## src/rtl/pc_fetch_ctrl.sv

```systemverilog
// pc_fetch_ctrl: program counter and instruction-fetch sequencer.
// Owns the PC and the memory request/ack handshake. A one-entry skid
// absorbs an ack that lands while IF/ID is stalled. In-flight fetches
// are squashed on branch or exception redirects.
module pc_fetch_ctrl #(
  parameter logic [31:0] RESET_PC   = 32'h0000_3000,
  parameter logic [31:0] EXC_VECTOR = 32'h0000_4180
) (
  input  logic        clk,
  input  logic        rst,
  input  logic        stall,
  input  logic        br_taken,
  input  logic [31:0] br_target,
  input  logic        exc_req,
  output logic        imem_req,
  output logic [31:0] imem_addr,
  input  logic        imem_ack,
  input  logic [31:0] imem_rdata,
  output logic        pc_sel,
  output logic        if_valid,
  output logic [31:0] if_pc,
  output logic [31:0] if_inst
);

  typedef enum logic [1:0] {BOOT, REQ, HOLD, DROP} state_t;

  state_t      r_state;
  logic [31:0] r_pc;
  logic [31:0] r_drop_addr;   // address of the squashed fetch still awaiting ack
  logic        r_imem_req;
  logic        r_if_valid;
  logic [31:0] r_if_pc;
  logic [31:0] r_if_inst;
  logic [31:0] r_skid_pc;     // skid content is live exactly while in HOLD
  logic [31:0] r_skid_inst;

  logic        w_redirect;
  logic [31:0] w_target;
  logic        w_slot_free;
  logic        w_consume;
  logic [31:0] w_pc_inc;

  assign w_redirect  = exc_req | br_taken;
  // Masking, rather than slicing, keeps every br_target bit in use.
  assign w_target    = exc_req ? EXC_VECTOR : (br_target & 32'hFFFF_FFFC);
  assign w_slot_free = !r_if_valid || !stall;
  assign w_consume   = r_if_valid && !stall;
  assign w_pc_inc    = r_pc + 32'd4;

  assign pc_sel    = ~w_redirect;
  assign imem_req  = r_imem_req;
  // DROP keeps the squashed fetch's address stable until its ack arrives.
  assign imem_addr = (r_state == DROP) ? r_drop_addr : r_pc;
  assign if_valid  = r_if_valid;
  assign if_pc     = r_if_pc;
  assign if_inst   = r_if_inst;

  // Fetch FSM: PC, handshake, IF/ID output register and skid buffer.
  always_ff @(posedge clk) begin
    if (rst) begin
      r_state     <= BOOT;
      r_pc        <= RESET_PC;
      r_drop_addr <= RESET_PC;
      r_imem_req  <= 1'b0;
      r_if_valid  <= 1'b0;
      r_if_pc     <= 32'd0;
      r_if_inst   <= 32'd0;
      r_skid_pc   <= 32'd0;
      r_skid_inst <= 32'd0;
    end else if (w_redirect) begin
      // Every redirect leaves a request on the bus: either the new target
      // or the squashed fetch that still needs its ack.
      r_pc       <= w_target;
      r_if_valid <= 1'b0;
      r_imem_req <= 1'b1;
      case (r_state)
        REQ: begin
          if (imem_ack) begin
            r_state <= REQ;
          end else begin
            r_state     <= DROP;
            r_drop_addr <= r_pc;
          end
        end
        // An ack landing with the redirect closes the old fetch, so the
        // new target can issue immediately.
        DROP:    r_state <= imem_ack ? REQ : DROP;
        default: r_state <= REQ;
      endcase
    end else begin
      case (r_state)
        BOOT: begin
          r_state    <= REQ;
          r_imem_req <= 1'b1;
        end
        REQ: begin
          if (imem_ack) begin
            r_pc <= w_pc_inc;
            if (w_slot_free) begin
              r_if_valid <= 1'b1;
              r_if_pc    <= r_pc;
              r_if_inst  <= imem_rdata;
            end else begin
              r_skid_pc   <= r_pc;
              r_skid_inst <= imem_rdata;
              r_state     <= HOLD;
              r_imem_req  <= 1'b0;
            end
          end else if (w_consume) begin
            r_if_valid <= 1'b0;
          end
        end
        HOLD: begin
          if (!stall) begin
            r_if_valid <= 1'b1;
            r_if_pc    <= r_skid_pc;
            r_if_inst  <= r_skid_inst;
            r_state    <= REQ;
            r_imem_req <= 1'b1;
          end
        end
        DROP: begin
          if (w_consume) r_if_valid <= 1'b0;
          if (imem_ack)  r_state    <= REQ;
        end
        default: r_state <= BOOT;
      endcase
    end
  end

endmodule

```

## config.mk

```make
export PLATFORM = asap7
export DESIGN_NAME = pc_fetch_ctrl
export DESIGN_NICKNAME = d
export VERILOG_FILES = /design/src/rtl/pc_fetch_ctrl.sv
export SDC_FILE = /design/constraint.sdc
export NUM_CORES = 1
export LEC_CHECK = 0
export ABC_AREA = 0
export BUFFER_PORTS_ARGS = -buffer_cell BUFx2_ASAP7_75t_R
export CORE_UTILIZATION = 45
export CORNER = WC
export CTS_CLUSTER_SIZE = 20
export DETAILED_ROUTE_END_ITERATION = 10
export HOLD_SLACK_MARGIN = 8.0
export PLACE_DENSITY = 0.65
export SETUP_SLACK_MARGIN = 20.0
export SYNTH_ARGS = -nofsm -noshare
export SYNTH_HDL_FRONTEND = slang
export SYNTH_SLANG_ARGS = --single-unit
```

## constraint.sdc

```tcl
# times in ps, capacitances in fF
create_clock -name clk -period 500 [get_ports clk]
set_input_delay 50 -clock clk [delete_from_list [all_inputs] [get_ports clk]]
set_output_delay 50 -clock clk [all_outputs]
set_load 1 [all_outputs]
```

## Word-level counts from Yosys, hierarchy flattened

Cells that the tools add are included.

| word-level totals | value |
|---|---|
| flip-flop bits (word level) | 196 |
| memory bits (writable) | 0 |
| memories kept | 0 |
| word-level logic and storage cells | 74 |
| output and inout port bits | 99 |
| bits in latches | 0 |
| bits in read-only memories | 0 |

| operators by class | value |
|---|---|
| mux-type cells | 30 |
| shifts and indexed selects | 0 |
| bitwise logic cells | 4 |
| add/subtract/negate cells | 1 |
| div/mod/pow operators | 0 |
| $mul | 0 |
| equal/unequal tests | 11 |
| $lt $le $gt $ge | 0 |
| reduce and logical (&&, ||, !) cells | 19 |

Operator list:

| operator | number |
|---|---|
| 32-bit two-way mux | 11 |
| 32-bit one-hot mux with 2 select lines | 2 |
| 32-bit by 3-bit adder with 32-bit output, second input constant | 1 |
| 3-bit != test, second input constant | 5 |
| 2-bit two-way mux | 7 |
| 4-bit AND reduction | 3 |
| 2-bit one-hot mux with 4 select lines | 1 |
| 1-bit two-way mux | 7 |
| 2-bit != test, second input constant | 3 |
| 1-bit one-hot mux with 3 select lines | 2 |
| 3-bit AND reduction | 2 |
| 2-bit nonzero test | 3 |
| 5-bit AND reduction | 1 |
| 2-bit equality test, second input constant | 2 |
| 4-bit nonzero test | 1 |
| 2-bit OR reduction | 2 |
| 1-bit inverter | 3 |
| 3-bit nonzero test | 1 |
| 2-bit by 1-bit equality test with 1-bit output, second input constant | 1 |
| 1-bit logical NOT | 2 |
| 2-bit logical NOT | 1 |
| 2-bit AND reduction | 1 |
| 1-bit logical AND | 1 |
| 1-bit logical OR | 1 |
| 1-bit OR | 1 |

## Depth between registers and ports, before layout

Gate-level depths: netlist of run 1.

| logic depth | value |
|---|---|
| word-level depth | 6 |
| depth in mapped cells | 10 |
| gate-level depth less buffers | 5 |

## Least setup slack after synthesis of run 1

No wires, ideal clock.

| path | value |
|---|---|
| kind | reg2reg |
| from | register r_pc[5] |
| to | register r_pc[29] |
| data required time | 470.2 ps |
| arrival | 453.7 ps |
| setup slack | 16.5 ps |
| period minus slack after synthesis | 483.5 ps |
| stages on the path, launching flop included | 7 |
| setup time | 29.8 ps |
| cell sequence | DFFHQNx1 > OR5x2 > OR4x2 > BUFx6f > OA33x2 > OA211x2 > AOI211x1 |

| on the way | value |
|---|---|
| cells in the longest elaborated chain, start to end | 4 |

RTL lines:

| what | line | text |
|---|---|---|
| from (decl) | 28 | `logic [31:0] r_pc;` |
| from (signal assigned) | 73 | `r_pc <= w_target;` |
| from (signal assigned) | 98 | `r_pc <= w_pc_inc;` |
| 32-bit by 3-bit adder with 32-bit output | 48 | `assign w_pc_inc = r_pc + 32'd4;` |
| 32-bit two-way mux | 97 | `if (imem_ack) begin` |
| 32-bit two-way mux | 91 | `case (r_state)` |
| 32-bit two-way mux | 70 | `end else if (w_redirect) begin` |

Every way passes these cells. The select of a mux whose other input is x is not followed.
A chain may end at the register's enable or synchronous reset.

## Worst setup path after layout of run 1

| path | value |
|---|---|
| from | register r_state[0] |
| to | output imem_addr[10] |

| on the way | value |
|---|---|
| cells in the longest elaborated chain, start to end | 2 |

RTL lines:

| what | line | text |
|---|---|---|
| from (decl) | 27 | `state_t r_state;` |
| from (signal assigned) | 87 | `DROP: r_state <= imem_ack ? REQ : DROP;` |
| 2-bit equality test | 53 | `assign imem_addr = (r_state == DROP) ? r_drop_addr : r_pc;` |
| 32-bit two-way mux | 53 |  |
| to (decl) | 16 | `output logic [31:0] imem_addr,` |

Every way passes these cells.

==> results.md, run 1 <==
* Crit path max-delay cell type: DFFHQNx2
* Post-DP HPWL at about 2200 microns
* Synth cell types at 34
* Worst hold path type: primary input to flop
* Commonest non-fill, non-tap cell in the layout: BUFx2
* Cell Int Power at about 0.59 mW
* Sequential element share of the synthesized area at between 30% and 40%
* Critical Path Sink Type: output port
* Vias in the first global route at slightly below 10k
* Post-synthesis cell count at between 1k and 1.5k
* Avg WL per Cell at about 2.2 microns
* Fin Hold WS at between 10 and 15 ps
* DRC errors left at 0
* Fin. Hold Viols at 0
* Setup Viol. Count Final at 0
* CTS max path bufs at 2
* Largest net degree at the start of global routing at 75
* Max Clk Rate at around 2.1 GHz
* Most frequent CP cell: BUFx6f
* Reg area at 54.84 sq um
* Port buffer count at approximately 160
* CP Buf/Inv Count at 4
* Gp weighted congestion at 0.5808
* Normalized max-slew margin at about a third
* CP max stage delay at around 100 ps
* CTS buffer count at 17
* Core area at between 300 and 400 sq um
* CP required at approximately 450 ps
* Most frequent cells in the layout: BUFx2, DFFHQNx1, NAND2x1, OA211x2, INVx1
* Net count, final at roughly 1.4k
* Final Slew Violations at 0
* Routed WL at 3296 microns
* Avg Cell Area, Syn at ~0.12 sq um
* Clk Latency, worst-skew pair at approximately 130 ps
* Max Cap Viol at 0
* Clock power frac at between 30% and 40%
* Combinational share of power at between 10% and 20%
* Dpl ws at around 25 ps
* Crit start category: flop
* Tmin final at 476.8 ps
* Post-route setup slack at 23.17 ps
* Pwr Density at 4716 nW/um^2
* Area of the multi-input gates at 71.15 sq um
* Setup TNS at 0 ps
* Fraction of layout cells with a size suffix above 1 at 48.81%
* P_sw at 0.2136 mW
* # fillers at 1622
* Switching share of total power at approximately a quarter
* First-pass GRT wire length at about 5100 microns
* Clock Skews at roughly 8.6 ps
* Clock-pin slew on the worst setup and hold paths at 29 ps
* Vias at 10.82k
* Data arrival, critical path at approximately 430 ps
* Synth Flop Type: DFFHQNx1
* Setup Crit Path Kind: flop to output port
* Static leakage at about 2300 nW
* Post-synth ARST share at 0%
* DIE WIDTH at approximately 20 microns
* Crit path max-delay family: buffers and inverters
* Drt first pass iters at 4
* Overflow after GRT at 0
* Die height at approximately 20 microns
* Vias per cell at 7.338
* Sequential Power Share at between 40% and 50%
* Tot Pwr at slightly above 0.8 mW
* Peak supply drop at roughly 0.0024 V
* Synthesized area at between 100 and 150 sq um
* DR iter-0 viols at 210
* CTS tree: done
* Sink Count at roughly 190
* Crit path cell chain: BUFx6f > NOR2x2 > BUFx6f > BUFx12f > OA21x2 > BUFx2
* Root buffer cell: BUFx4
* Inserted Diodes at 0
* RSZ-0062 raised after global routing: yes
* Top Ports at around 170
* Post-route ant nets at 0
* Die ar. at about 400 sq um
* Tightest Pin Transition at ~220 ps
* GRT Util Overall at approximately a tenth
* Row count at between 60 and 70
* Final Util at between 50 and 60%
* Flop2flop setup slack at between 20 and 30 ps
* H-tree lvl count at 4
* Area Growth Syn to Fin at 17.43%
* Status: finished clean
* Synth Register Bits at about 190
* Crit-path max FO at 20
* Fin crit share at a little over nine tenths
* Initial Utilization at between 40% and 50%
* YS warnings at 1
[synthesized netlist by cell type, types with 2 or more instances]
| cell | count | area, sq um |
|---|---|---|
| AO22x1 | 5 | 0.6561 |
| AND4x1 | 4 | 0.4082 |
| OA21x2 | 42 | 4.287 |
| AOI221x1 | 5 | 1.021 |
| AND2x2 | 12 | 1.050 |
| OAI22x1 | 2 | 0.2916 |
| OR4x1 | 12 | 1.225 |
| DFFHQNx1 | 188 | 54.82 |
| OA33x2 | 2 | 0.2916 |
| NOR2x1 | 11 | 0.9623 |
| OAI21x1 | 7 | 0.8165 |
| OR4x2 | 7 | 0.8165 |
| OA211x2 | 167 | 19.48 |
| AND3x1 | 11 | 0.9623 |
| NAND2x1 | 191 | 16.71 |
| OR3x1 | 25 | 2.187 |
| AOI211x1 | 51 | 8.923 |
| AO21x1 | 68 | 5.949 |
| AOI21x1 | 4 | 0.4666 |
| INVx1 | 103 | 4.505 |
| OR2x2 | 9 | 0.7873 |
| BUFx2 | 210 | 15.31 |
| XNOR2x2 | 5 | 0.8019 |
| AO32x1 | 6 | 0.6998 |
| BUFx3 | 4 | 0.3499 |
| AO221x1 | 5 | 0.7290 |
[through the flow]
stage | std cells | instance area [sq um]
floorplan | 1167 | 145.6
global route | 1474 | 170.8
detailed placement | 1297 | 150.3
finish | 1474 | 170.8
global placement | 1297 | 150.3
CTS | 1463 | 168.4
[power by group through the flow]
stage	registers, mW	logic [mW]	clock network, mW
after global placement	0.387	0.102	0
final	0.375	0.121	0.309
after global routing	0.376	0.127	0.323
after CTS	0.375	0.118	0.311
after detailed placement	0.387	0.102	0
after floorplan	0.387	0.0778	0
[final timing paths]
path,from,endpoint,depth (start not counted)
worst max-delay path,r_state[0],imem_addr[10],6
worst min-delay path,br_target[25],r_pc[25],5
worst max register to register,r_pc[3],r_pc[19],6
worst min register to register,if_inst[25],if_inst[25],1
[per-layer routing]
metal	track usage [%]	routed length, microns	up-vias
M1	-	-	4227
M2	25.31	1410	5816
M3	18.45	1503	682
M4	2.779	318	91
M5	1.762	63	0
M6	0	0	0
M7	0	0	-
[logic make-up (layout without fill, tap and decap cells)]
logic type,count (synthesis),in the layout,synth area share (%)
buffers and inverters,319,494,14.00
AO/OA/AOI/OAI,365,365,30.08
AND/OR/NAND/NOR,286,286,17.64
XOR/XNOR,5,5,0.5513
other,1,4,0.03007
flip-flops,188,188,37.69
[tightest hold or removal path: stages]
cell and delay (ps):
BUFx2 23, BUFx2 26, BUFx2 27, AOI21x1 17
AOI221x1 20
[flip-flops by register name, indices dropped and copies added, names as in the netlist]
register / count
r_pc: 30
r_drop_addr: 30
if_inst: 32
r_state: 2
if_valid: 1
if_pc: 30
r_skid_inst: 32
r_skid_pc: 30
imem_req: 1
[layout make-up]
type | count | share of cell area [%]
multi-input cells | 656 | 41.66
tie cells | 4 | 0.1024
clock inverters | 12 | 1.519
well taps | 132 | 2.254
flip-flops and latches | 188 | 32.10
repair buffers | 358 | 17.06
inverters | 104 | 2.697
clock buffers | 20 | 2.603
[what timing repair did]
action / CTS / global route
hold endpoints to repair: 95 / 6
gates resized for setup: 27 / 39
pin swaps: 2 / 2
setup endpoints to repair: 33 / 81
setup buffers: 10 / 4
hold buffers: 119 / 6
gates cloned: 5 / 1
Note: power is estimated with default switching activity, not from simulation.
==> run 2, diff against run 1 <==
--- a/config.mk
+++ b/config.mk
@@ -7,6 +7,7 @@
 export LEC_CHECK = 0
 export ABC_AREA = 0
 export BUFFER_PORTS_ARGS = -buffer_cell BUFx2_ASAP7_75t_R
+export CORE_ASPECT_RATIO = 1.5
 export CORE_UTILIZATION = 45
 export CORNER = WC
 export CTS_CLUSTER_SIZE = 20
==> run 2 against run 1 <==
Via count shrank 3.8%. Flip-flop and latch count is the same. Wire length is essentially flat. Critical endpoint is now r_pc[30]. Highest routed layer unchanged.
==> results.md, run 2 (synthesis gave the netlist of run 1 again) <==
* Fraction of layout cells with a size suffix above 1 at 45.57%
* Vias in the first global route at around 9.7k
* Fin. Hold Viols at 0
* Core area at about 320 sq um
* Tot Pwr at 0.9122 mW
* Max Clk Rate at approximately 2.1 GHz
* Final Slew Violations at 0
* CTS tree: done
* Commonest non-fill, non-tap cell in the layout: BUFx2
* Port buffer count at between 150 and 200
* RSZ-0062 raised after global routing: yes
* Inserted Diodes at 0
* CP Buf/Inv Count at 1
* Die height at around 24 microns
* Post-route ant nets at 0
* Initial Utilization at between 40% and 50%
* CTS max path bufs at 2
* Avg WL per Cell at about 2.3 microns
* Crit path cell chain: BUFx3 > OR4x2 > OR4x1 > OR4x1 > AO221x1 > OA211x2
* CTS buffer count at 17
* Max Cap Viol at 0
* Row count at 81
* Clk Latency, worst-skew pair at 116 ps
* Peak supply drop at ~0.0027 V
* Fin Hold WS at 14.69 ps
* Normalized max-slew margin at between 20% and 30%
* Area Growth Syn to Fin at 15.07%
* GRT Util Overall at around 9.9%
* DR iter-0 viols at about 160
* Setup Viol. Count Final at 0
* Pwr Density at ~5500 nW/um^2
* Crit path max-delay family: simple AND/OR/NAND/NOR gates
* Crit start category: flop
* Routed WL at 3294 microns
* DIE WIDTH at 16.68 microns
* Overflow after GRT at 0
* # fillers at between 1.5k and 2k
* Clock-pin slew on the worst setup and hold paths at ~21 ps
* Crit path max-delay cell type: DFFHQNx1
* Top Ports at about 170
* Root buffer cell: BUFx8
* Placed Area at 151.2 sq um
* Post-DP HPWL at about 2200 microns
* Setup Crit Path Kind: flop to flop
* Worst hold path type: primary input to flop
* Net count, final at between 1k and 1.5k
* First-pass GRT wire length at 5118 microns
* Vias per cell at between 7 and 8
* Tmin final at roughly 470 ps
* Static leakage at around 2300 nW
* CP max stage delay at 83 ps
* Sink Count at around 190
* CP required at roughly 600 ps
* Most frequent cells in the layout: BUFx2, NAND2x1, DFFHQNx1, OA211x2, INVx1
* Tightest Pin Transition at roughly 250 ps
* Most frequent CP cell: OR4x1
* Drt first pass iters at 4
* Fin crit share at around 94%
* Critical Path Sink Type: flop
* Clock Skews at between 9 and 10 ps
* Setup TNS at 0 ps
* Gp weighted congestion at roughly 0.52
* Crit-path max FO at 4
* Status: finished clean
* Vias at around 10k
* Final non-filler cell area at about 170 sq um
* Largest net degree at the start of global routing at a little over 80
* Data arrival, critical path at approximately 570 ps
* DRC errors left at 0
* Die ar. at 400.6 sq um
* H-tree lvl count at 4
## run 2: cell type report
cell class | instances | area, sq um | share of cell area, %
clock buffers | 29 | 8.296 | 4.957
clock inverters | 2 | 0.2187 | 0.1307
inverters | 104 | 4.607 | 2.753
multi-input cells | 656 | 70.29 | 42.00
flip-flops and latches | 188 | 54.84 | 32.76
well taps | 162 | 4.724 | 2.823
tie cells | 4 | 0.1750 | 0.1045
repair buffers | 303 | 24.22 | 14.47
## run 2: metal layers
| metal | GRT usage, % | vias up | wire [microns] |
|---|---|---|---|
| M1 | - | 4116 | - |
| M2 | 22.02 | 5677 | 1289 |
| M3 | 20.70 | 533 | 1678 |
| M4 | 2.785 | 80 | 255 |
| M5 | 2.324 | 0 | 71 |
| M6 | 0 | 0 | 0 |
| M7 | 0 | - | 0 |
## run 2: worst register-to-register path, delay by kind of cell, from the launching register on
kind	cells	stage delay (ps)
flops	1	83
compound gates	2	104
simple gates	3	233
buf+inv	1	39
## run 2: final timing paths
path              slack (ps)           from           to  cells past startpoint
setup reg to reg          29        r_pc[4]     r_pc[30]                      6
hold / removal            15  br_target[21]     r_pc[21]                      3
hold reg to reg           85    if_inst[13]  if_inst[13]                      1
setup / recovery          29        r_pc[4]     r_pc[30]                      6
## run 2: where the power goes
part           total [mW]  internal [mW]  leakage, nW  switching, mW
Sequential          0.376          0.368          490        0.00779
Combinational       0.113         0.0556         1590         0.0561
Clock               0.422          0.280          184          0.143
## run 2: what timing repair did
item | in CTS | in global routing
hold buffers | 60 | 6
endpoints found under the setup margin | 30 | 74
pin swaps | 1 | 3
setup buffers | 7 | 7
endpoints found under the hold margin | 84 | 6
resized for setup | 18 | 16
cloned | 4 | 3
## run 2: per-stage QoR
step	worst slack [ps]	util, %	cells
2_1_floorplan	20.52	-	1167
3_3_place_gp	33.33	47.24	1331
3_5_place_dp	29.38	47.24	1331
4_1_cts	20.32	51.80	1433
5_1_grt	15.33	52.29	1448
6_report	28.72	52.29	1448
==> run 3, diff against run 2 <==
--- a/config.mk
+++ b/config.mk
@@ -13,7 +13,7 @@
 export CTS_CLUSTER_SIZE = 20
 export DETAILED_ROUTE_END_ITERATION = 10
 export HOLD_SLACK_MARGIN = 8.0
-export PLACE_DENSITY = 0.65
+export PLACE_DENSITY = 0.81
 export SETUP_SLACK_MARGIN = 20.0
 export SYNTH_ARGS = -nofsm -noshare
 export SYNTH_HDL_FRONTEND = slang
==> run 3 against run 2 <==
Global-route usage increased by 0.21 points. Flip-flop and latch count unchanged. Combinational power about the same. Maximum frequency decreased by 1.9%. Die area unchanged. Cell area decreased by 0.15%. Register-to-register slack got worse by 9 ps. Cell count decreased by 0.28%. Worst hold slack got worse by 2.1 ps. Critical endpoint is now r_pc[18]. Non-clock buffer count decreased by 5. Largest cell class unchanged.
==> results.md, run 3 (synthesis gave the netlist of run 1 again) <==
* Post-DP HPWL at around 2400 microns
* Row count at a little over 80
* Worst hold path stage count at 3
* Combinational share of power at 13.4%
* Vias in the first global route at between 9k and 10k
* Crit start category: flop
* H-tree lvl count at 4
* Fin crit share at between 90% and 100%
* CTS max path bufs at 2
* P_sw at around 0.21 mW
* Tightest Pin Transition at roughly 290 ps
* RR Endpoint: r_pc[18]
* Placed Area at 150.9 sq um
* Top Ports at 169
* Most frequent cells in the layout: BUFx2, DFFHQNx1, NAND2x1, OA211x2, INVx1
* Net count, final at about 1.3k
* Max Cap Viol at 0
* Core area at 320.0 sq um
* First-pass GRT wire length at about 5200 microns
* DRC errors left at 0
* Data arrival, critical path at between 500 and 600 ps
* Tmin final at 480.3 ps
* Commonest non-fill, non-tap cell in the layout: BUFx2
* Largest net degree at the start of global routing at 59
* Clk Latency, worst-skew pair at around 120 ps
* CTS buffer count at 17
* Worst Reg-to-Reg Cells at 6
* Fraction of layout cells with a size suffix above 1 at 45.87%
* Port buffer count at about 160
* GRT Util Overall at roughly a tenth
* Post-route ant nets at 0
* DIE WIDTH at 16.68 microns
* Final Slew Violations at 0
* # fillers at around 1.5k
* Routed WL at roughly 3400 microns
* Setup TNS at 0 ps
* Area Growth Syn to Fin at 14.90%
* CTS tree: done
* Pwr Density at approximately 5000 nW/um^2
* Flop2flop setup slack at around 20 ps
* Fin. Hold Viols at 0
* Critical Path Sink Type: flop
* Normalized max-slew margin at under 10%
* Final non-filler cell area at 167.1 sq um
* Sink Count at between 150 and 200
* Clock Skews at roughly 12 ps
* Cell Int Power at ~0.64 mW
* Vias per cell at between 7 and 8
* Initial Utilization at 45.45%
* Setup Crit Path Kind: flop to flop
* FF-to-FF Start: r_pc[3]
* Hold Crit Start: imem_rdata[16]
* Worst hold path type: primary input to flop
* Static leakage at between 2000 and 2500 nW
* Status: finished clean
* Avg WL per Cell at about 2.3 microns
* Sequential Power Share at between 40% and 50%
* Reg area at 54.84 sq um
* Area of the multi-input gates at between 70 and 80 sq um
* Root buffer cell: BUFx8
* RSZ-0062 raised after global routing: yes
* Switching share of total power at roughly 25%
* Max Clk Rate at approximately 2.1 GHz
* CP required at ~600 ps
* Peak supply drop at about 0.0028 V
* Inserted Diodes at 0
* Die height at roughly 24 microns
* Worst hold endpoint: r_skid_inst[16]
* Vias at roughly 11k
* Crit-path max FO at 12
* Clock-pin slew on the worst setup and hold paths at ~21 ps
* DR iter-0 viols at between 200 and 250
* Gp weighted congestion at about 0.57
* Setup Viol. Count Final at 0
* Clock power frac at about 42%
* Drt first pass iters at 4
* Die ar. at 400.6 sq um
* Overflow after GRT at 0
[run 3: cell types whose count changed in the layout (fill, tap and decap cells not counted), sizes merged]
cell,change
BUF,-11
INV,+5
CKINVDC,+2
[run 3: stage by stage]
step / hold WS, ps / worst slack (ps) / util, % / std cells / power, mW
3_3_place_gp: 85.26 / 29.40 / 47.14 / 1325 / 0.4889
2_1_floorplan: 69.72 / 20.52 / - / 1167 / 0.4649
4_1_cts: 8.657 / 17.30 / 51.41 / 1428 / 0.8535
6_report: 12.57 / 19.66 / 52.22 / 1444 / 0.8535
3_5_place_dp: 84.65 / 26.43 / 47.14 / 1325 / 0.4898
5_1_grt: 8.091 / 12.18 / 52.22 / 1444 / 0.8741
[run 3: power groups by stage]
stage | registers [mW] | logic (mW) | clock network [mW]
final | 0.377 | 0.115 | 0.361
after global routing | 0.378 | 0.121 | 0.376
after global placement | 0.388 | 0.101 | 0
after floorplan | 0.387 | 0.0778 | 0
after CTS | 0.377 | 0.112 | 0.364
after detailed placement | 0.388 | 0.102 | 0
[run 3: cell type report]
| type | count | area share [%] |
|---|---|---|
| Tap cell | 162 | 2.827 |
| Clock inverter | 9 | 0.7939 |
| Inverter | 104 | 2.757 |
| Timing Repair Buffer | 298 | 14.66 |
| Sequential cell | 188 | 32.81 |
| Multi-Input combinational cell | 656 | 42.35 |
| Tie cell | 4 | 0.1047 |
| Clock buffer | 23 | 3.699 |
[run 3: worst max-delay path by stage]
| stage | start | endpoint | slack (ps) | cells after the start |
|---|---|---|---|---|
| 6_report | r_pc[3] | r_pc[18] | 20 | 6 |
| 5_1_grt | r_state[0] | imem_addr[8] | 12 | 7 |
| 4_1_cts | r_state[0] | imem_addr[4] | 17 | 6 |
| 3_5_place_dp | r_pc[3] | r_pc[28] | 26 | 5 |
| 3_3_place_gp | r_pc[2] | r_pc[28] | 29 | 5 |
| 2_1_floorplan | r_pc[6] | r_pc[29] | 21 | 6 |
[run 3: timing repair]
item                                    4_1_cts  5_1_grt
cloned                                        5        1
endpoints found under the setup margin       31      103
hold buffers                                 61        7
pin swaps                                     2        4
setup buffers                                 5        8
endpoints found under the hold margin        84        7
gates resized for setup                      22       26
[run 3: layer usage]
layer,GRT usage (%),vias up,routed length (microns)
M7,0,-,0
M6,0,0,0
M5,3.604,0,143
M4,2.970,118,303
M3,21.63,662,1781
M2,20.66,5766,1160
M1,-,4107,-
[run 3: critical path: stages (launching register included)]
cell	delay, ps
DFFHQNx1	91
OR5x2	96
OR4x2	107
BUFx6f	43
OR3x1	47
XNOR2x2	45
AO21x1	27
